Note: the PDK is modified. The flow below ran on ASAP7 with modified .lib files, in which the cells' delays, pin capacitances and power were randomly rescaled. The results are therefore not those of the original ASAP7. The other PDK files (.lef, .gds, wire RC) are unchanged.

### src/rtl/dma_burst_ctrl_pkg.sv
`default_nettype none
// ============================================================================
// Module   : dma_burst_ctrl_pkg
// Purpose  : Shared definitions for the DMA burst sequencer: FSM state
//            encoding, the AXI 4 KB boundary constants and the maximum
//            burst-length derivation.
// Revision : 1.0 - initial release
// ============================================================================
package dma_burst_ctrl_pkg;

    typedef enum logic [2:0] {
        S_IDLE      = 3'd0,
        S_CALC      = 3'd1,
        S_WAIT_IDLE = 3'd2,
        S_XFER      = 3'd3,
        S_BURST_END = 3'd4,
        S_DONE      = 3'd5
    } state_t;

    // A single AXI burst may never cross a 4 KB address boundary.
    localparam int unsigned c_boundary_bytes = 4096;
    localparam int unsigned c_boundary_bits  = 12;

    // Largest burst the AXI length field can describe (len field = beats-1).
    function automatic int unsigned max_burst(input int unsigned axi_len_w);
        return 32'd1 << axi_len_w;
    endfunction

endpackage
`default_nettype wire

### src/rtl/dma_burst_calc.sv
`default_nettype none
// ============================================================================
// Module   : dma_burst_calc
// Purpose  : Combinational burst sizing. Returns the number of beats for the
//            next burst as min(remaining words, max AXI burst, words left
//            before the next 4 KB boundary).
// Ports    : i_offset    - low 12 bits of the current byte address
//            i_remaining - words still to move in the descriptor
//            o_beats     - beats for the next burst (1 .. 2^AXI_LEN_W)
// Revision : 1.0 - initial release
// ============================================================================
module dma_burst_calc
    import dma_burst_ctrl_pkg::*;
#(
    parameter int DATA_W    = 32,
    parameter int AXI_LEN_W = 8,
    parameter int LEN_W     = 16
) (
    input  logic [c_boundary_bits-1:0] i_offset,
    input  logic [LEN_W-1:0]           i_remaining,
    output logic [AXI_LEN_W:0]         o_beats
);

    localparam int unsigned c_bytes     = DATA_W / 8;
    localparam int unsigned c_max_burst = max_burst(AXI_LEN_W);

    logic [31:0] w_words_to_bnd;
    logic [31:0] w_rem;
    logic [31:0] w_cap;
    logic [31:0] w_beats;

    always_comb begin
        // Offset 0 yields a full 4 KB page worth of words.
        w_words_to_bnd = (c_boundary_bytes - 32'(i_offset)) / c_bytes;
        w_rem          = 32'(i_remaining);
        w_cap          = (w_rem < c_max_burst) ? w_rem : c_max_burst;
        w_beats        = (w_words_to_bnd < w_cap) ? w_words_to_bnd : w_cap;
        // Result never exceeds 2^AXI_LEN_W, so it fits in AXI_LEN_W+1 bits.
        o_beats        = (AXI_LEN_W+1)'(w_beats);
    end

endmodule
`default_nettype wire

### src/rtl/dma_burst_ctrl.sv
`default_nettype none
// ============================================================================
// Module   : dma_burst_ctrl
// Purpose  : Descriptor sequencer in front of the DMA block's native port.
//            Splits one descriptor into AXI bursts that respect the maximum
//            burst length and never cross 4 KB, programs dma_len per burst
//            and issues one native access per word, moving data between the
//            user stream/sink and the DMA block.
// Ports    : cfg_*        - descriptor launch (start, addr, len, dir)
//            busy/done/error - status towards the register file
//            s_*          - write-direction input stream
//            m_*          - read-direction output sink
//            dma_*        - native DMA port (valid/address/wdata/wstrb/rdata/
//                           rdy), burst length and DMA idle/error status
// Revision : 1.0 - initial release
// ============================================================================
module dma_burst_ctrl
    import dma_burst_ctrl_pkg::*;
#(
    parameter int ADDR_W    = 32,
    parameter int DATA_W    = 32,
    parameter int AXI_LEN_W = 8,
    parameter int LEN_W     = 16
) (
    input  logic                  clk,
    input  logic                  rst,
    input  logic                  cfg_start,
    input  logic [ADDR_W-1:0]     cfg_addr,
    input  logic [LEN_W-1:0]      cfg_len,
    input  logic                  cfg_dir,
    output logic                  busy,
    output logic                  done,
    output logic                  error,
    input  logic                  s_valid,
    input  logic [DATA_W-1:0]     s_data,
    output logic                  s_ready,
    output logic                  m_valid,
    output logic [DATA_W-1:0]     m_data,
    input  logic                  m_ready,
    output logic                  dma_valid,
    output logic [ADDR_W-1:0]     dma_address,
    output logic [DATA_W-1:0]     dma_wdata,
    output logic [DATA_W/8-1:0]   dma_wstrb,
    input  logic [DATA_W-1:0]     dma_rdata,
    input  logic                  dma_rdy,
    output logic [AXI_LEN_W-1:0]  dma_len,
    input  logic                  dma_idle,
    input  logic                  dma_error
);

    localparam int unsigned        c_bytes      = DATA_W / 8;
    localparam logic [ADDR_W-1:0]  c_stride     = ADDR_W'(c_bytes);
    localparam logic [ADDR_W-1:0]  c_align_mask = ADDR_W'(c_bytes - 1);
    localparam logic [AXI_LEN_W:0] c_one_beat   = (AXI_LEN_W+1)'(1);
    localparam logic [LEN_W-1:0]   c_one_word   = LEN_W'(1);

    state_t                r_state;
    state_t                w_next;
    logic [ADDR_W-1:0]     r_addr;
    logic [LEN_W-1:0]      r_remaining;
    logic                  r_dir;
    logic                  r_error;
    logic [AXI_LEN_W:0]    r_beat_cnt;
    logic [AXI_LEN_W-1:0]  r_dma_len;
    // In write mode r_dma_valid doubles as the hold-register full flag.
    logic                  r_dma_valid;
    logic [DATA_W-1:0]     r_wdata;
    logic                  r_sink_valid;
    logic [DATA_W-1:0]     r_sink_data;

    logic [AXI_LEN_W:0]    w_beats;
    logic                  w_misaligned;
    logic                  w_beat_done;
    logic                  w_last_beat;
    logic                  w_abort;
    logic                  w_s_ready;
    logic                  w_s_fire;
    logic                  w_rd_issue;

    dma_burst_calc #(
        .DATA_W    (DATA_W),
        .AXI_LEN_W (AXI_LEN_W),
        .LEN_W     (LEN_W)
    ) u_calc (
        .i_offset    (r_addr[c_boundary_bits-1:0]),
        .i_remaining (r_remaining),
        .o_beats     (w_beats)
    );

    // ------------------------------------------------------------------------
    // State register
    // ------------------------------------------------------------------------
    always_ff @(posedge clk) begin
        if (rst) begin
            r_state <= S_IDLE;
        end else begin
            r_state <= w_next;
        end
    end

    // ------------------------------------------------------------------------
    // Next state and status outputs
    // ------------------------------------------------------------------------
    always_comb begin
        w_next       = r_state;
        busy         = 1'b0;
        done         = 1'b0;
        w_misaligned = (cfg_addr & c_align_mask) != '0;
        w_beat_done  = r_dma_valid && dma_rdy;
        w_last_beat  = w_beat_done && (r_beat_cnt == c_one_beat);
        // Once an error is seen no new access is started; the one in flight
        // is still allowed to finish.
        w_abort      = r_error || dma_error;
        w_s_ready    = (r_state == S_XFER) && r_dir && !r_dma_valid && !w_abort;
        w_s_fire     = w_s_ready && s_valid;
        w_rd_issue   = (r_state == S_XFER) && !r_dir && !r_dma_valid &&
                       !r_sink_valid && !w_abort;

        unique case (r_state)
            S_IDLE: begin
                if (cfg_start) begin
                    w_next = (w_misaligned || (cfg_len == '0)) ? S_DONE : S_CALC;
                end
            end
            S_CALC: begin
                busy   = 1'b1;
                w_next = S_WAIT_IDLE;
            end
            S_WAIT_IDLE: begin
                busy = 1'b1;
                if (dma_error) begin
                    w_next = S_DONE;
                end else if (dma_idle) begin
                    w_next = S_XFER;
                end
            end
            S_XFER: begin
                busy = 1'b1;
                if (w_abort && (!r_dma_valid || w_beat_done)) begin
                    w_next = S_DONE;
                end else if (w_last_beat) begin
                    w_next = S_BURST_END;
                end
            end
            S_BURST_END: begin
                busy = 1'b1;
                if (r_remaining != '0) begin
                    w_next = S_CALC;
                end else if (r_dir || !r_sink_valid) begin
                    // Read descriptors finish only after the sink drained.
                    w_next = S_DONE;
                end
            end
            S_DONE: begin
                done   = 1'b1;
                w_next = S_IDLE;
            end
            default: begin
                w_next = S_IDLE;
            end
        endcase

        s_ready = w_s_ready;
    end

    // ------------------------------------------------------------------------
    // Descriptor, burst and data-path registers
    // ------------------------------------------------------------------------
    always_ff @(posedge clk) begin
        if (rst) begin
            r_addr       <= '0;
            r_remaining  <= '0;
            r_dir        <= 1'b0;
            r_error      <= 1'b0;
            r_beat_cnt   <= '0;
            r_dma_len    <= '0;
            r_dma_valid  <= 1'b0;
            r_wdata      <= '0;
            r_sink_valid <= 1'b0;
            r_sink_data  <= '0;
        end else begin
            if ((r_state == S_IDLE) && cfg_start) begin
                r_addr      <= cfg_addr;
                r_remaining <= cfg_len;
                r_dir       <= cfg_dir;
                r_error     <= w_misaligned;
            end

            if (r_state == S_CALC) begin
                r_beat_cnt <= w_beats;
                r_dma_len  <= AXI_LEN_W'(w_beats - c_one_beat);
            end

            if (((r_state == S_WAIT_IDLE) || (r_state == S_XFER)) && dma_error) begin
                r_error <= 1'b1;
            end

            if (w_s_fire) begin
                r_wdata     <= s_data;
                r_dma_valid <= 1'b1;
            end

            if (w_rd_issue) begin
                r_dma_valid <= 1'b1;
            end

            if (r_sink_valid && m_ready) begin
                r_sink_valid <= 1'b0;
            end

            // Remaining words are retired per completed beat, so the count
            // is already final when the burst ends.
            if (w_beat_done) begin
                r_dma_valid <= 1'b0;
                r_addr      <= r_addr + c_stride;
                r_remaining <= r_remaining - c_one_word;
                r_beat_cnt  <= r_beat_cnt - c_one_beat;
                if (!r_dir) begin
                    r_sink_valid <= 1'b1;
                    r_sink_data  <= dma_rdata;
                end
            end
        end
    end

    always_comb begin
        error       = r_error;
        m_valid     = r_sink_valid;
        m_data      = r_sink_data;
        dma_valid   = r_dma_valid;
        dma_address = r_addr;
        dma_wdata   = r_wdata;
        dma_wstrb   = (r_dma_valid && r_dir) ? '1 : '0;
        dma_len     = r_dma_len;
    end

endmodule
`default_nettype wire

### config.mk
export PLATFORM = asap7
export DESIGN_NAME = dma_burst_ctrl
export DESIGN_NICKNAME = d
export VERILOG_FILES = /design/src/rtl/dma_burst_ctrl_pkg.sv /design/src/rtl/dma_burst_calc.sv /design/src/rtl/dma_burst_ctrl.sv
export SDC_FILE = /design/constraint.sdc
export NUM_CORES = 1
export LEC_CHECK = 0
export BUFFER_PORTS_ARGS = -buffer_cell BUFx3_ASAP7_75t_R
export CORE_MARGIN = 3
export CORE_UTILIZATION = 30
export CORNER = WC
export CTS_BUF_LIST = BUFx8_ASAP7_75t_R
export DETAILED_ROUTE_END_ITERATION = 10
export PLACE_DENSITY = 0.61
export SLEW_MARGIN = 20
export SYNTH_ARGS = -nofsm -noshare
export SYNTH_HDL_FRONTEND = slang
export SYNTH_SLANG_ARGS = --single-unit
export WC_NLDM_LIB_FILES = /design/modified/asap7sc7p5t_AO_RVT_SS_nldm_211120.lib /design/modified/asap7sc7p5t_INVBUF_RVT_SS_nldm_220122.lib /design/modified/asap7sc7p5t_OA_RVT_SS_nldm_211120.lib /design/modified/asap7sc7p5t_SIMPLE_RVT_SS_nldm_211120.lib /design/modified/asap7sc7p5t_SEQ_RVT_SS_nldm_220123.lib
### constraint.sdc
# times in ps, capacitances in fF
create_clock -name clk -period 1455 [get_ports clk]
set_clock_uncertainty 5 [all_clocks]
set_input_delay 72.75 -clock clk [delete_from_list [all_inputs] [get_ports clk]]
set_output_delay 72.75 -clock clk [all_outputs]
set_load 2 [all_outputs]
### asap7_excerpts/config.mk
# Excerpt of asap7/config.mk
# A value set with ?= is a default, which the design's own settings replace.
export DONT_USE_CELLS          = *x1p*_ASAP7* *xp*_ASAP7*
export DONT_USE_CELLS          += SDF* ICG*
export IO_PLACER_H             ?= M4
export IO_PLACER_V             ?= M5
export MIN_ROUTING_LAYER       ?= M2
export MIN_CLK_ROUTING_LAYER   ?= M4
export MAX_ROUTING_LAYER       ?= M7
### asap7_excerpts/tech.lef
# Excerpt of asap7/lef/asap7_tech_1x_201209.lef
LAYER M1
  TYPE ROUTING ;
  DIRECTION VERTICAL ;
  PITCH 0.036 ;
  WIDTH 0.018 ;
END M1
LAYER M2
  TYPE ROUTING ;
  DIRECTION HORIZONTAL ;
  WIDTH 0.018 ;
  PITCH 0.045 0.036 ;
END M2
LAYER M3
  TYPE ROUTING ;
  DIRECTION VERTICAL ;
  PITCH 0.036 ;
  WIDTH 0.018 ;
END M3
LAYER M4
  TYPE ROUTING ;
  DIRECTION HORIZONTAL ;
  PITCH 0.048 ;
  WIDTH 0.024 ;
END M4
LAYER M5
  TYPE ROUTING ;
  DIRECTION VERTICAL ;
  PITCH 0.048 ;
  WIDTH 0.024 ;
END M5
LAYER M6
  TYPE ROUTING ;
  DIRECTION HORIZONTAL ;
  PITCH 0.064 ;
  WIDTH 0.032 ;
END M6
LAYER M7
  TYPE ROUTING ;
  DIRECTION VERTICAL ;
  PITCH 0.064 ;
  WIDTH 0.032 ;
  TYPE ROUTING ;
  DIRECTION VERTICAL ;
END M7
# Excerpt of asap7/lef/asap7sc7p5t_28_R_1x_220121a.lef
SITE asap7sc7p5t
  CLASS CORE ;
  SIZE 0.054 BY 0.270 ;
END asap7sc7p5t
### asap7_excerpts/setRC.tcl
# Excerpt of asap7/setRC.tcl
# kohm/um and fF/um, for estimates until the routed wires are extracted.
set_layer_rc -layer M2 -resistance 4.62311E-02 -capacitance 1.84542E-01
set_layer_rc -layer M3 -resistance 3.63251E-02 -capacitance 1.53955E-01
set_layer_rc -layer M4 -resistance 2.03083E-02 -capacitance 1.89434E-01
set_layer_rc -layer M5 -resistance 1.93005E-02 -capacitance 1.71593E-01
set_layer_rc -layer M6 -resistance 1.18619E-02 -capacitance 1.76146E-01
set_layer_rc -layer M7 -resistance 1.25311E-02 -capacitance 1.47030E-01
set_wire_rc -signal -resistance 3.23151E-02 -capacitance 1.73323E-01
set_wire_rc -clock -resistance 5.13971E-02 -capacitance 1.44549E-01
### asap7_excerpts/modified/cells.lib
/* Modified .lib (not the original ASAP7 values) */
/* Excerpt of the modified library that the flow read. Cells: for some kinds of gate, the type with
   the most total area after synthesis of the first run. It also covers part of the worst setup path
   after synthesis of the first run. Delay tables are given for some arcs of that path, cut to the
   rows and columns near its slews and loads. Where several tables fit an arc's edges, the slowest
   sets its delay; tables that set no delay on this path are left out. The other tables are samples,
   cut to their first index points. Units and nominal conditions, the same in each file, are given
   once. Other cells, attributes and tables are omitted. */
/* /design/modified/asap7sc7p5t_AO_RVT_SS_nldm_211120.lib (modified) */
library (asap7sc7p5t_AO_RVT_SS_nldm_211120) {
  delay_model : table_lookup;
  capacitive_load_unit (1,ff);
  leakage_power_unit : "1pW";
  time_unit : "1ps";
  voltage_unit : "1V";
  nom_voltage : 0.63;
  lu_table_template (delay_template_7x7_x1) {
    variable_1 : input_net_transition;
    variable_2 : total_output_net_capacitance;
  }
  power_lut_template (power_template_7x7_x1) {
    variable_1 : input_transition_time;
    variable_2 : total_output_net_capacitance;
  }
  cell (AO21x1_ASAP7_75t_R) {
    area : 0.08748;
    leakage_power () {
      value : 2983.72;
    }
    pin (Y) {
      direction : output;
      function : "(A1 * A2) + (B)";
      internal_power () {
        related_pin : "B";
        when : "(!A1 * !A2)";
        rise_power (power_template_7x7_x1) {
          index_1 ("5, 10, 20");
          index_2 ("0.72, 1.44, 2.88");
          values ( \
            "0.0809161, 0.0835705, 0.0855991", \
            "0.0785722, 0.0813293, 0.0835496", \
            "0.0742627, 0.0767022, 0.0794646" \
          );
        }
      }
    }
    pin (A1) {
      direction : input;
      capacitance : 0.41675;
    }
    pin (A2) {
      direction : input;
      capacitance : 0.427884;
    }
    pin (B) {
      direction : input;
      capacitance : 0.428604;
    }
  }
  cell (AO32x1_ASAP7_75t_R) {
    area : 0.11664;
    pin (Y) {
      direction : output;
      function : "(A1 * A2 * A3) + (B1 * B2)";
      timing () {
        related_pin : "A2";
        timing_sense : positive_unate;
        timing_type : combinational;
        when : "(A1 * A3 * B1 * !B2)";
        cell_fall (delay_template_7x7_x1) {
          index_1 ("10, 20");
          index_2 ("0.72, 1.44");
          values ( \
            "28.5375, 32.0002", \
            "30.1777, 33.642" \
          );
        }
      }
    }
    pin (A1) {
      direction : input;
      capacitance : 0.378252;
    }
    pin (A2) {
      direction : input;
      capacitance : 0.310112;
    }
    pin (A3) {
      direction : input;
      capacitance : 0.349235;
    }
    pin (B1) {
      direction : input;
      capacitance : 0.336468;
    }
    pin (B2) {
      direction : input;
      capacitance : 0.302206;
    }
  }
}
/* /design/modified/asap7sc7p5t_INVBUF_RVT_SS_nldm_220122.lib (modified) */
library (asap7sc7p5t_INVBUF_RVT_SS_nldm_211120) {
  lu_table_template (delay_template_7x7_x1) {
    variable_1 : input_net_transition;
    variable_2 : total_output_net_capacitance;
  }
  power_lut_template (power_template_7x7_x1) {
    variable_1 : input_transition_time;
    variable_2 : total_output_net_capacitance;
  }
  cell (BUFx2_ASAP7_75t_R) {
    area : 0.0729;
    leakage_power () {
      value : 2715.7;
    }
    pin (Y) {
      direction : output;
      function : "A";
      internal_power () {
        related_pin : "A";
        rise_power (power_template_7x7_x1) {
          index_1 ("5, 10, 20");
          index_2 ("1.44, 2.88, 5.76");
          values ( \
            "0.219094, 0.229074, 0.236883", \
            "0.216066, 0.22571, 0.233603", \
            "0.209402, 0.217574, 0.225907" \
          );
        }
      }
    }
    pin (A) {
      direction : input;
      capacitance : 0.43559;
    }
  }
  cell (BUFx3_ASAP7_75t_R) {
    area : 0.08748;
    pin (Y) {
      direction : output;
      function : "A";
      timing () {
        related_pin : "A";
        timing_sense : positive_unate;
        timing_type : combinational;
        cell_fall (delay_template_7x7_x1) {
          index_1 ("10, 20");
          index_2 ("1.44, 2.88");
          values ( \
            "14.2733, 16.102", \
            "16.2467, 18.0772" \
          );
        }
      }
    }
    pin (A) {
      direction : input;
      capacitance : 0.505428;
    }
  }
  cell (INVx1_ASAP7_75t_R) {
    area : 0.04374;
    leakage_power () {
      value : 1902.26;
    }
    pin (Y) {
      direction : output;
      function : "!A";
      timing () {
        related_pin : "A";
        timing_sense : negative_unate;
        timing_type : combinational;
        cell_rise (delay_template_7x7_x1) {
          index_1 ("5, 10, 20");
          index_2 ("0.72, 1.44");
          values ( \
            "5.16674, 7.60412", \
            "6.08686, 8.54105", \
            "7.9092, 10.415" \
          );
        }
      }
    }
    pin (A) {
      direction : input;
      capacitance : 0.44565;
    }
  }
}
/* /design/modified/asap7sc7p5t_OA_RVT_SS_nldm_211120.lib (modified) */
library (asap7sc7p5t_OA_RVT_SS_nldm_211120) {
  lu_table_template (delay_template_7x7_x1) {
    variable_1 : input_net_transition;
    variable_2 : total_output_net_capacitance;
  }
  cell (OA211x2_ASAP7_75t_R) {
    area : 0.11664;
    leakage_power () {
      value : 3299.74;
    }
    pin (Y) {
      direction : output;
      function : "(A1 * B * C) + (A2 * B * C)";
    }
    pin (A1) {
      direction : input;
      capacitance : 0.362014;
    }
    pin (A2) {
      direction : input;
      capacitance : 0.385122;
    }
    pin (B) {
      direction : input;
      capacitance : 0.291954;
    }
    pin (C) {
      direction : input;
      capacitance : 0.300125;
    }
  }
  cell (OA21x2_ASAP7_75t_R) {
    area : 0.10206;
    pin (Y) {
      direction : output;
      function : "(A1 * B) + (A2 * B)";
      timing () {
        related_pin : "B";
        timing_sense : positive_unate;
        timing_type : combinational;
        when : "(A1 * !A2)";
        cell_fall (delay_template_7x7_x1) {
          index_1 ("10, 20, 40");
          index_2 ("1.44, 2.88");
          values ( \
            "17.0515, 19.9229", \
            "19.4435, 22.3177", \
            "23.8837, 26.7852" \
          );
        }
      }
    }
    pin (A1) {
      direction : input;
      capacitance : 0.410404;
    }
    pin (A2) {
      direction : input;
      capacitance : 0.434339;
    }
    pin (B) {
      direction : input;
      capacitance : 0.425286;
    }
  }
}
/* /design/modified/asap7sc7p5t_SIMPLE_RVT_SS_nldm_211120.lib (modified) */
library (asap7sc7p5t_SIMPLE_RVT_SS_nldm_211120) {
  lu_table_template (delay_template_7x7_x1) {
    variable_1 : input_net_transition;
    variable_2 : total_output_net_capacitance;
  }
  cell (AND2x2_ASAP7_75t_R) {
    area : 0.08748;
    leakage_power () {
      value : 4855.69;
    }
    pin (Y) {
      direction : output;
      function : "(A * B)";
    }
    pin (A) {
      direction : input;
      capacitance : 0.380372;
    }
    pin (B) {
      direction : input;
      capacitance : 0.41683;
    }
  }
  cell (AND4x2_ASAP7_75t_R) {
    area : 0.11664;
    pin (Y) {
      direction : output;
      function : "(A * B * C * D)";
      timing () {
        related_pin : "C";
        timing_sense : positive_unate;
        timing_type : combinational;
        cell_rise (delay_template_7x7_x1) {
          index_1 ("40, 80");
          index_2 ("1.44, 2.88, 5.76");
          values ( \
            "50.5713, 56.9348, 67.2633", \
            "56.8945, 63.3399, 73.6656" \
          );
        }
      }
    }
    pin (A) {
      direction : input;
      capacitance : 0.46913;
    }
    pin (B) {
      direction : input;
      capacitance : 0.433623;
    }
    pin (C) {
      direction : input;
      capacitance : 0.430539;
    }
    pin (D) {
      direction : input;
      capacitance : 0.445561;
    }
  }
  cell (MAJx2_ASAP7_75t_R) {
    area : 0.13122;
    leakage_power () {
      value : 5166.05;
    }
    pin (Y) {
      direction : output;
      function : "(A * B) + (A * C) + (B * C)";
      timing () {
        related_pin : "A";
        timing_sense : positive_unate;
        timing_type : combinational;
        cell_rise (delay_template_7x7_x1) {
          index_1 ("5, 10, 20");
          index_2 ("1.44, 2.88, 5.76");
          values ( \
            "20.6115, 24.4397, 31.069", \
            "21.603, 25.4205, 32.0579", \
            "23.6811, 27.4903, 34.115" \
          );
        }
      }
    }
    pin (A) {
      direction : input;
      capacitance : 0.622586;
    }
    pin (B) {
      direction : input;
      capacitance : 1.17178;
    }
    pin (C) {
      direction : input;
      capacitance : 0.988536;
    }
  }
  cell (NAND2x1_ASAP7_75t_R) {
    area : 0.08748;
    leakage_power () {
      value : 1417.66;
    }
    pin (Y) {
      direction : output;
      function : "(!A) + (!B)";
      timing () {
        related_pin : "A";
        timing_sense : negative_unate;
        timing_type : combinational;
        cell_rise (delay_template_7x7_x1) {
          index_1 ("5, 10");
          index_2 ("0.72, 1.44, 2.88");
          values ( \
            "14.4924, 19.0877, 28.0847", \
            "16.0842, 20.719, 29.7534" \
          );
        }
      }
    }
    pin (A) {
      direction : input;
      capacitance : 0.776915;
    }
    pin (B) {
      direction : input;
      capacitance : 0.776533;
    }
  }
  cell (NOR2x1_ASAP7_75t_R) {
    area : 0.08748;
    leakage_power () {
      value : 2650.96;
    }
    pin (Y) {
      direction : output;
      function : "(!A * !B)";
      timing () {
        related_pin : "A";
        timing_sense : negative_unate;
        timing_type : combinational;
        cell_rise (delay_template_7x7_x1) {
          index_1 ("5, 10, 20");
          index_2 ("0.72, 1.44, 2.88");
          values ( \
            "13.3869, 17.851, 26.6818", \
            "14.9537, 19.4509, 28.318", \
            "17.6661, 22.1969, 31.1179" \
          );
        }
      }
    }
    pin (A) {
      direction : input;
      capacitance : 0.770968;
    }
    pin (B) {
      direction : input;
      capacitance : 0.783636;
    }
  }
  cell (OR3x1_ASAP7_75t_R) {
    area : 0.08748;
    leakage_power () {
      value : 1994.89;
    }
    pin (Y) {
      direction : output;
      function : "(A) + (B) + (C)";
      timing () {
        related_pin : "C";
        timing_sense : positive_unate;
        timing_type : combinational;
        cell_fall (delay_template_7x7_x1) {
          index_1 ("5, 10, 20");
          index_2 ("2.88, 5.76");
          values ( \
            "40.9597, 51.9565", \
            "41.7915, 52.7884", \
            "43.1958, 54.1872" \
          );
        }
      }
    }
    pin (A) {
      direction : input;
      capacitance : 0.433851;
    }
    pin (B) {
      direction : input;
      capacitance : 0.403613;
    }
    pin (C) {
      direction : input;
      capacitance : 0.404025;
    }
  }
  cell (XNOR2x1_ASAP7_75t_R) {
    area : 0.17496;
    pin (Y) {
      direction : output;
      function : "(A * B) + (!A * !B)";
      timing () {
        related_pin : "B";
        timing_sense : positive_unate;
        timing_type : combinational;
        when : "A";
        cell_rise (delay_template_7x7_x1) {
          index_1 ("20, 40");
          index_2 ("0.72, 1.44");
          values ( \
            "24.7271, 27.2576", \
            "28.4826, 30.9855" \
          );
        }
      }
    }
    pin (A) {
      direction : input;
      capacitance : 1.35131;
    }
    pin (B) {
      direction : input;
      capacitance : 1.35986;
    }
  }
  cell (XNOR2x2_ASAP7_75t_R) {
    area : 0.16038;
    leakage_power () {
      value : 6166.32;
    }
    pin (Y) {
      direction : output;
      function : "(A * B) + (!A * !B)";
    }
    pin (A) {
      direction : input;
      capacitance : 0.875125;
    }
    pin (B) {
      direction : input;
      capacitance : 0.833027;
    }
  }
}
/* /design/modified/asap7sc7p5t_SEQ_RVT_SS_nldm_220123.lib (modified) */
library (asap7sc7p5t_SEQ_RVT_SS_nldm_220123) {
  lu_table_template (delay_template_7x7) {
    variable_1 : input_net_transition;
    variable_2 : total_output_net_capacitance;
  }
  power_lut_template (passive_power_template_7x1) {
    variable_1 : input_transition_time;
  }
  cell (DFFHQNx1_ASAP7_75t_R) {
    area : 0.2916;
    leakage_power () {
      value : 7618.74;
    }
    pin (QN) {
      direction : output;
      function : "IQN";
      timing () {
        related_pin : "CLK";
        timing_sense : non_unate;
        timing_type : rising_edge;
        cell_rise (delay_template_7x7) {
          index_1 ("5, 10, 20");
          index_2 ("1.44, 2.88, 5.76");
          values ( \
            "58.1664, 67.6756, 83.7201", \
            "59.5357, 69.0494, 85.0911", \
            "62.329, 71.8391, 87.8872" \
          );
        }
      }
    }
    pin (CLK) {
      direction : input;
      capacitance : 0.522566;
      internal_power () {
        when : "(!D * !QN)";
        fall_power (passive_power_template_7x1) {
          index_1 ("5, 10");
          values ( \
            "0.609258, 0.606419" \
          );
        }
      }
    }
    pin (D) {
      direction : input;
      capacitance : 0.613929;
    }
    ff (IQN,IQNN) {
      clocked_on : "CLK";
      next_state : "!D";
    }
  }
}
# results with the modified .lib
== Yosys cells after proc, flatten, opt, wreduce, memory -nomap -nowiden ==
Cells that the tools add are included.

* Output and inout bits: 114
* Input bits: 121
* Word-level logic and storage cells: 92
* Register bits: 136

* Magnitude comparators: 2
* Reductions and logical operators: 36
* Bitwise gates (word level): 1
* Multiplexer cells: 27
* Add/sub/neg operators: 5
* Equal/unequal tests: 10

{| class="wikitable"
|+ Operators with widths
! kind !! count
|-
| 2-to-1 mux 32 bit || 2
|-
| 2-to-1 mux 16 bit || 3
|-
| adder 32 x 3 -> 32 bit (second input constant) || 1
|-
| nonzero test 32 bit || 1
|-
| less-than comparator 30 x 16 -> 1 bit || 1
|-
| 2-to-1 mux 9 bit || 3
|-
| 2-to-1 mux 3 bit || 8
|-
| logical NOT 16 bit || 1
|-
| less-than comparator 16 x 9 -> 1 bit (second input constant) || 1
|-
| nonzero test 16 bit || 1
|-
| subtractor 16 x 1 -> 16 bit (second input constant) || 1
|-
| logical AND 1 bit || 15
|-
| case mux 3 bit (5 select lines) || 1
|-
| subtractor 13 x 12 -> 14 bit (first input constant) || 1
|-
| equality test 9 x 1 -> 1 bit (second input constant) || 1
|-
| 2-to-1 mux 1 bit || 9
|-
| subtractor 9 x 1 -> 9 bit (second input constant) || 1
|-
| nonzero test 2 bit || 4
|-
| subtractor 8 x 1 -> 8 bit (second input constant) || 1
|-
| equality test 3 x 2 -> 1 bit (second input constant) || 2
|-
| equality test 3 bit (second input constant) || 2
|-
| != test 3 bit (second input constant) || 2
|-
| logical OR 1 bit || 5
|-
| logical NOT 1 bit || 4
|-
| 10 further kinds || 10
|}

== Logic depth before layout (Yosys ltp) ==
Gate-level depths: netlist of the first run.

* Depth after elaboration: 7
* Depth in mapped cells: 14
* Mapped depth without buffers: 10

== Cells and area by module ==
Synthesis of the first run repeated with hierarchy kept, for this count alone.

* Cells, all modules: 1030
* Area, all modules: 119.075 sq um

{| class="wikitable"
|+ Modules (own cells, without submodules)
! module !! area an instance (sq um) !! cells each !! instances !! seq. area each (sq um)
|-
| dma_burst_ctrl || 109.962 || 942 || 1 || 39.658
|-
| dma_burst_calc || 9.112 || 88 || 1 || 0.000
|}

== Least setup slack after synthesis of the first run ==
OpenSTA, ideal clock, no wires.

* Path kind: register to register
* Start point: reg r_addr[3], in the netlist dma_address[3]
* End point: reg r_dma_len[6], in the netlist dma_len[6]
* Data arrival time: 471.3 ps
* Data required time: 1444.6 ps
* Slack: 973.3 ps
* Stages on the path, launching flop included: 12
* Library setup time: 5.4 ps
* Buffers on the path: 1
* Path through: DFFHQNx1 AND4x2 AND5x2 XNOR2x1 AOI22x1 OA211x2 OR3x1 OR5x1 OA21x2 OR5x1 AO32x1 BUFx3

* Longest elaborated chain between the ends: 4

{| class="wikitable"
|+ Ends and longest elaborated chain
! element !! line !! text
|-
| start: declaration || dma_burst_ctrl.sv:59 || <nowiki>logic [ADDR_W-1:0] r_addr;</nowiki>
|-
| start signal: assignment || dma_burst_ctrl.sv:183 || <nowiki>r_addr <= cfg_addr;</nowiki>
|-
| start signal: assignment || dma_burst_ctrl.sv:215 || <nowiki>r_addr <= r_addr + c_stride;</nowiki>
|-
| subtractor 13 x 12 -> 14 bit * || dma_burst_calc.sv:34 || <nowiki>w_words_to_bnd = (c_boundary_bytes - 32'(i_offset)) / c_bytes;</nowiki>
|-
| less-than comparator 30 x 16 -> 1 bit || dma_burst_calc.sv:37 || <nowiki>w_beats = (w_words_to_bnd < w_cap) ? w_words_to_bnd : w_cap;</nowiki>
|-
| 2-to-1 mux 9 bit * || dma_burst_calc.sv:37 ||
|-
| subtractor 8 x 1 -> 8 bit * || dma_burst_ctrl.sv:191 || <nowiki>r_dma_len <= AXI_LEN_W'(w_beats - c_one_beat);</nowiki>
|-
| end signal: assignment || dma_burst_ctrl.sv:191 ||
|-
| end: declaration || dma_burst_ctrl.sv:64 || <nowiki>logic [AXI_LEN_W-1:0] r_dma_len;</nowiki>
|}

Every way passes the cells marked *; elsewhere a longest branch is shown, timed or not.
A chain may end at the register's enable or synchronous reset.

== Worst setup path in the final report of the first run ==
* Start point: reg r_addr[2], in the netlist dma_address[2]
* End point: reg r_dma_len[6], in the netlist dma_len[6]

The elaborated chain is that of the path after synthesis.

== Cells and area after synthesis of the first run, for the excerpt's cell types ==
{| class="wikitable"
|+ Instances and area
! cell !! count !! area of all instances (sq um)
|-
| DFFHQNx1 || 136 || 39.658
|-
| BUFx2 || 163 || 11.883
|-
| AO21x1 || 127 || 11.110
|-
| OA211x2 || 88 || 10.264
|-
| INVx1 || 139 || 6.080
|-
| OA21x2 || 55 || 5.613
|-
| AND2x2 || 45 || 3.937
|-
| AO32x1 || 26 || 3.033
|-
| NOR2x1 || 31 || 2.712
|-
| OR3x1 || 29 || 2.537
|-
| NAND2x1 || 28 || 2.449
|-
| XNOR2x2 || 12 || 1.925
|-
| XNOR2x1 || 2 || 0.350
|-
| MAJx2 || 1 || 0.131
|-
| AND4x2 || 1 || 0.117
|-
| BUFx3 || 1 || 0.087
|-
| types not in the excerpt (24) || 149 || 18.240
|-
| all cells || 1033 || 120.125
|}

== Worst setup path after synthesis of the first run, arc by arc ==
OpenSTA, ideal clock, no wires.

* Path kind: register to register
* Clock arrival at the launching flip-flop: 0.0 ps

{| class="wikitable"
|+ Arc by arc
! cell !! timing arc !! transitions !! input slew (ps) !! load (fF) !! cell delay (ps)
|-
| DFFHQNx1 || CLK -> QN || rise -> rise || 0.0 || 2.86 || 66.1
|-
| AND4x2 || C -> Y || rise -> rise || 44.5 || 4.42 || 63.2
|-
| AND5x2 || D -> Y || rise -> rise || 40.8 || 3.08 || 61.8
|-
| XNOR2x1 || B -> Y || rise -> rise || 31.7 || 1.22 || 28.7
|-
| AOI22x1 || A2 -> Y || rise -> fall || 29.2 || 0.29 || 10.6
|-
| OA211x2 || B -> Y || fall -> fall || 15.2 || 2.24 || 38.1
|-
| OR3x1 || C -> Y || fall -> fall || 18.3 || 3.19 || 44.1
|-
| OR5x1 || A -> Y || fall -> fall || 30.7 || 1.35 || 49.2
|-
| OA21x2 || B -> Y || fall -> fall || 23.6 || 1.12 || 19.6
|-
| OR5x1 || E -> Y || fall -> fall || 10.4 || 0.31 || 48.2
|-
| AO32x1 || A2 -> Y || fall -> fall || 15.3 || 0.51 || 28.4
|-
| BUFx3 || A -> Y || fall -> fall || 11.0 || 0.61 || 13.4
|}

* Data arrival time: 471.3 ps
* Data required time: 1444.6 ps
* Slack: 973.3 ps

# results with the modified .lib
==> results of run 1 <==
worst min-delay path by stage:
stage	end	slack, ps	startpoint
2_1_floorplan	dma_len[2]$_SDFFE_PP0P_	51	dma_len[2]$_SDFFE_PP0P_
3_3_place_gp	dma_len[2]$_SDFFE_PP0P_	56	dma_len[2]$_SDFFE_PP0P_
3_5_place_dp	dma_len[2]$_SDFFE_PP0P_	56	dma_len[2]$_SDFFE_PP0P_
4_1_cts	dma_address[16]$_SDFFE_PP0P_	31	cfg_addr[16]
5_1_grt	dma_address[16]$_SDFFE_PP0P_	30	cfg_addr[16]
6_report	dma_address[16]$_SDFFE_PP0P_	33	cfg_addr[16]
routing by layer:
layer | share of wire | up-vias
M3 | 0.41 | 696
M2 | 0.36 | 5132
M4 | 0.17 | 166
M6 | 0 | 0
M5 | 0.066 | 2
M1 | - | 3704
M7 | 0 | -
cells by family (layout without fill, tap and decap cells):
kind of cell             Yosys count  after routing
AO/OA/AOI/OAI                    358            358
AND/OR/NAND/NOR                  218            218
buffers and inverters            304            413
adder cells (fa/ha/maj)            1              1
XOR/XNOR                          16             16
flip-flops                       136            136
power by group:
part | switching, mW | leakage, nW | internal (mW)
sequential | 0.0119 | 853 | 0.148
clock | 0.0446 | 180 | 0.0586
combinational | 0.0756 | 2650 | 0.110
final cells by class:
cell class / count / share of cell area
tap: 146 / 0.0303
sequential: 136 / 0.283
inverter: 139 / 0.0434
clock buffer: 17 / 0.0212
clock inverter: 15 / 0.0279
timing repair buffer: 242 / 0.151
multi-input combinational: 593 / 0.444
metrics by stage:
step	cells	util	hold slack (ps)	area (sq um)	setup slack, ps
after floorplan	1033	-	51.3	120	973
after global placement	1256	0.339	55.8	133	931
after CTS	1288	0.356	30.7	140	927
after detailed placement	1256	0.339	56.0	133	929
final	1288	0.356	33.3	140	925
after global routing	1288	0.356	30.4	140	915
state kept, by name, summed over array words and instances (netlist names):
signal / cells
dma_wdata: 32
r_remaining: 16
m_data: 32
dma_len: 8
error: 1
r_beat_cnt: 9
m_valid: 1
dma_valid: 1
dma_address: 32
r_state: 3
r_dir: 1
critical path: stages, from the launching register on:
cell and delay, ps:
DFFHQNx1 79, AND4x2 90, AND5x2 69, XNOR2x1 30
AOI22x1 12, OA211x2 39, OR3x1 48, OR5x1 52
OA21x2 20, OR5x1 49, AO32x1 29
cell usage in the layout (no fill, tap or decap), drive strengths merged, types with 19 or more instances in the layout:
cell type,n
AND2,45
OA21,55
AO32,26
BUF,259
INV,144
AO21,127
NOR2,31
AOI21,19
OA211,88
DFFHQN,136
AND3,27
NAND2,28
OR3,29
==> results.cfg, run 1 <==
[clock_network]
cts_tree = built
clockBufferDepth = 2
cts_made_buffers = 17
clkTransAtPathRegs_ps = 17
clk_latency_ps = 48
htreeDepth = 4
cts_sinks = 136
cts_setup_buffers = 0
cts_resized = 0
clockRootBuffer = BUFx8
cts_hold_buf = 0

[route]
firstDrtPassIters = 4
num_vias = 9700
wl_m4_um = 607
vias_per_cell = 7.53
drc_errors = 0
wl_m3_um = 1500
ant_nets = 0
wl_m2_um = 1300
wl_per_cell_um = 2.83
dr.first_iter.drc_count = 180
routed_wl_um = 3640

[outcome]
status = finished, final reports clean

[setup_path]
rr_startpoint = dma_address[2]$_SDFFE_PP0P_
cp-startpoint = dma_address[2]$_SDFFE_PP0P_
critPathCapture = dma_len[6]$_SDFFE_PP0P_
cp-start-kind = register
critical_path_required_ps = 1492
r2r-end = dma_len[6]$_SDFFE_PP0P_
r2r_cells = 10
crit_type = register to register
rrSetupSlack_ps = 925
end_kind = register
worstPathArrival_ps = 567
worstPathMaxFanout = 17

[place]
place_congestion = 0.564
portBuffers = 234
dp_hpwl_um = 2720

[pwr]
peakVddDrop_v = 0.00117
power.density_nw_per_um2 = 3230
total_power_uw = 453
p_leak_nw = 3690

[grt]
busiest_layer = M2
grt_pass1_wl_um = 5250
grt_util_m4 = 0.0486
grt_max_degree = 89
grt_overflow = 0
grt_use_m3 = 0.107
grt_pass1_vias = 8613
grt_use_m2 = 0.129
grt_usage = 0.0625

[yosys]
synth_adder_area_share = 0.00109
synth_top_area_frac = 0.330
async_flop_share = 0
post-synth-top-count-cell = BUFx2
netlist_top_cells_count = 163 x BUFx2, 139 x INVx1, 136 x DFFHQNx1
ys_ff_latch = 136
syn-num-nets = 1154
syn_inst = 1033
synth-simple-area-share = 0.175
netlist_top_cells_area = DFFHQNx1 33%, BUFx2 9.9%, AO21x1 9.2%
yosysTopAreaCell = DFFHQNx1
synthDistinctLibCells = 40
synth_area_per_cell_sq_um = 0.116
syn_area_sq_um = 120
synth_comb_area_leader = compound AO/OA/AOI/OAI gates
yosysSeqAreaShare = 0.330
synthXorXnorAreaFrac = 0.0216
synth_compound_area_frac = 0.320
synth_ff_type = DFFHQNx1
yosys_warnings = 1

[layout]
area_delta_synth_final_pct = 16.8
drive_gt1_frac = 0.439
multi_input_area_sq_um = 62.3
fin_nets = 1250
diodes = 0
fillers = 1859
register_area_sq_um = 39.7

[floorplan]
die_w_um = 26.0
core-area_sq_um = 394
num_rows = 73
io_pins = 235
die_height_um = 26.0
start_util = 0.305
dieArea_sq_um = 677

[timing]
setup_tns_ps = 0
hold_viol_final = 0
maxSlewViolCount = 0
slew_headroom = 0.365
min_period_ps = 530
finalCritPeriodShare = 0.365
max_freq_ghz = 1.89
setup_violations = 0
worst_pin_slew_ps = 203
rsz0062_at_grt = no

[job]
drv_cap = 0

[hold_path]
worstHoldPathType = input port to register
worstHoldPathCells = 3
Power figures use the tool's default switching activity.
==> inputs of run 2 (changes only) <==
- PLACE_DENSITY: 0.61 -> 0.63
- clock period: 1455 -> 425 ps (I/O delays scaled with it)
# results with the modified .lib
==> run 2 against run 1 <==
The flow now finishes with violations (negative setup slack). Sequential share of layout area down 2.9 points. Routed wire length up 2.6%. Cell count up 14%. Non-clock buffer count up 175. Setup slack worse by 940 ps. Core utilization up 4.0 points. Clock power rose to 3.4 times the previous value. Register-to-register slack worse by 940 ps.
==> results.cfg, run 2 (synthesis gave the netlist of run 1 again) <==
[outcome]
status = finished with violations
violations = negative setup slack

[layout]
area_delta_synth_final_pct = 30.0
final_common_cell = BUFx3
drive_gt1_frac = 0.521
final_util = 0.397
final_cell_mix = 329 x BUFx3, 137 x INVx1, 136 x DFFHQNx1
fin_nets = 1426
post-route-cell-area_sq_um = 156
diodes = 0

[timing]
setup_tns_ps = -130
slew_headroom = 0.467
min_period_ps = 444
setup_violations = 15
hold_ws_ps = 3.80
fin_ws_ps = -19.5
hold_viol_final = 0
finalCritPeriodShare = 1.05
max_freq_ghz = 2.25
maxSlewViolCount = 0
worst_pin_slew_ps = 171
rsz0062_at_grt = yes

[grt]
grt_usage = 0.0636
grt_max_degree = 118
grt_pass1_wl_um = 5380
grt_pass1_vias = 9494
grt_overflow = 0

[pwr]
total_power_mw = 1.73
p_leak_nw = 4140
power.density_nw_per_um2 = 11100
peakVddDrop_v = 0.00303

[floorplan]
core-area_sq_um = 394
num_rows = 73
start_util = 0.305
die_height_um = 26.0
dieArea_sq_um = 677
io_pins = 235
die_w_um = 26.0

[setup_path]
critPathCapture = dma_len[1]$_SDFFE_PP0P_
crit_type = register to register
end_kind = register
critical_path_required_ps = 451
worstPathArrival_ps = 471
worstPathMaxFanout = 7
cp-start-kind = register
r2r-end = dma_len[1]$_SDFFE_PP0P_
cp-startpoint = dma_address[1]$_SDFFE_PP0P_
rr_startpoint = dma_address[1]$_SDFFE_PP0P_
rrSetupSlack_ps = -19
r2r_cells = 12

[route]
vias_per_cell = 7.11
dr.first_iter.drc_count = 244
num_vias = 10400
routed_wl_um = 3740
drc_errors = 0
ant_nets = 0
wl_per_cell_um = 2.55
firstDrtPassIters = 4

[clock_network]
cts_made_buffers = 17
clockBufferDepth = 2
clkTransAtPathRegs_ps = 17
htreeDepth = 4
cts_sinks = 136
clk_latency_ps = 47
clockRootBuffer = BUFx8
cts_tree = built

[hold_path]
worstHoldPathType = input port to register

[place]
place_congestion = 0.546
dp_hpwl_um = 2790
portBuffers = 234
placed_area_sq_um = 141

[job]
drv_cap = 0
## run 2: cell types whose count changed in the layout (fill, tap and decap cells not counted), sizes merged
| cell | previous run | this run |
|---|---|---|
| BUF | 259 | 434 |
| AND2 | 45 | 46 |
## run 2: per-layer routing
metal  wire [um]  track usage
M5           211       0.0243
M7             0            0
M2          1340        0.129
M6             0            0
M4           515       0.0389
M3          1670        0.120
## run 2: worst min-delay path by stage
stage	from	depth (start not counted)	to	slack (ps)
after CTS	cfg_addr[19]	3	dma_address[19]$_SDFFE_PP0P_	1
after global placement	cfg_addr[16]	3	dma_address[16]$_SDFFE_PP0P_	33
after detailed placement	cfg_addr[16]	3	dma_address[16]$_SDFFE_PP0P_	34
final	m_ready	4	m_valid$_SDFF_PP0_	4
after global routing	m_ready	4	m_valid$_SDFF_PP0_	1
after floorplan	cfg_addr[16]	2	dma_address[16]$_SDFFE_PP0P_	19
## run 2: worst max-delay path, cell delays in order, from the launching register on
cell and delay (ps):
DFFHQNx1 59, AND4x2 57, BUFx6f 16, AND5x2 41, XNOR2x1 28, AOI22x1 11
OA211x2 39, OR3x1 37, BUFx6f 16, OR3x1 31, AND2x2 28, XOR2x2 37
OA211x2 23
## run 2: through the flow
| step | std cells | setup slack, ps |
|---|---|---|
| floorplan | 1033 | -45.7 |
| global placement | 1331 | -25.8 |
| detailed placement | 1331 | -28.3 |
| CTS | 1454 | -18.4 |
| global route | 1464 | -30.7 |
| finish | 1464 | -19.5 |
## run 2: area by class of cell
type	count	area, sq um
flip-flops and latches	136	39.7
fillers	1897	238
clock inverters	15	3.92
clock buffers	17	2.97
multi-input cells	594	63.4
repair buffers	417	35.9
inverters	139	6.11
well taps	146	4.26
## run 2: repair_timing
action	in CTS	in global routing
endpoints found under the setup margin	19	21
pin swaps	22	24
hold buffers	78	0
hold endpoints to repair	75	0
resized for setup	8	5
setup buffers	13	11
gates cloned	0	1
## run 2: report_power, final
part | switching, mW | leakage [nW] | internal [mW] | total, mW
clock | 0.151 | 180 | 0.201 | 0.351
combinational | 0.300 | 3110 | 0.540 | 0.844
sequential | 0.0262 | 853 | 0.508 | 0.535
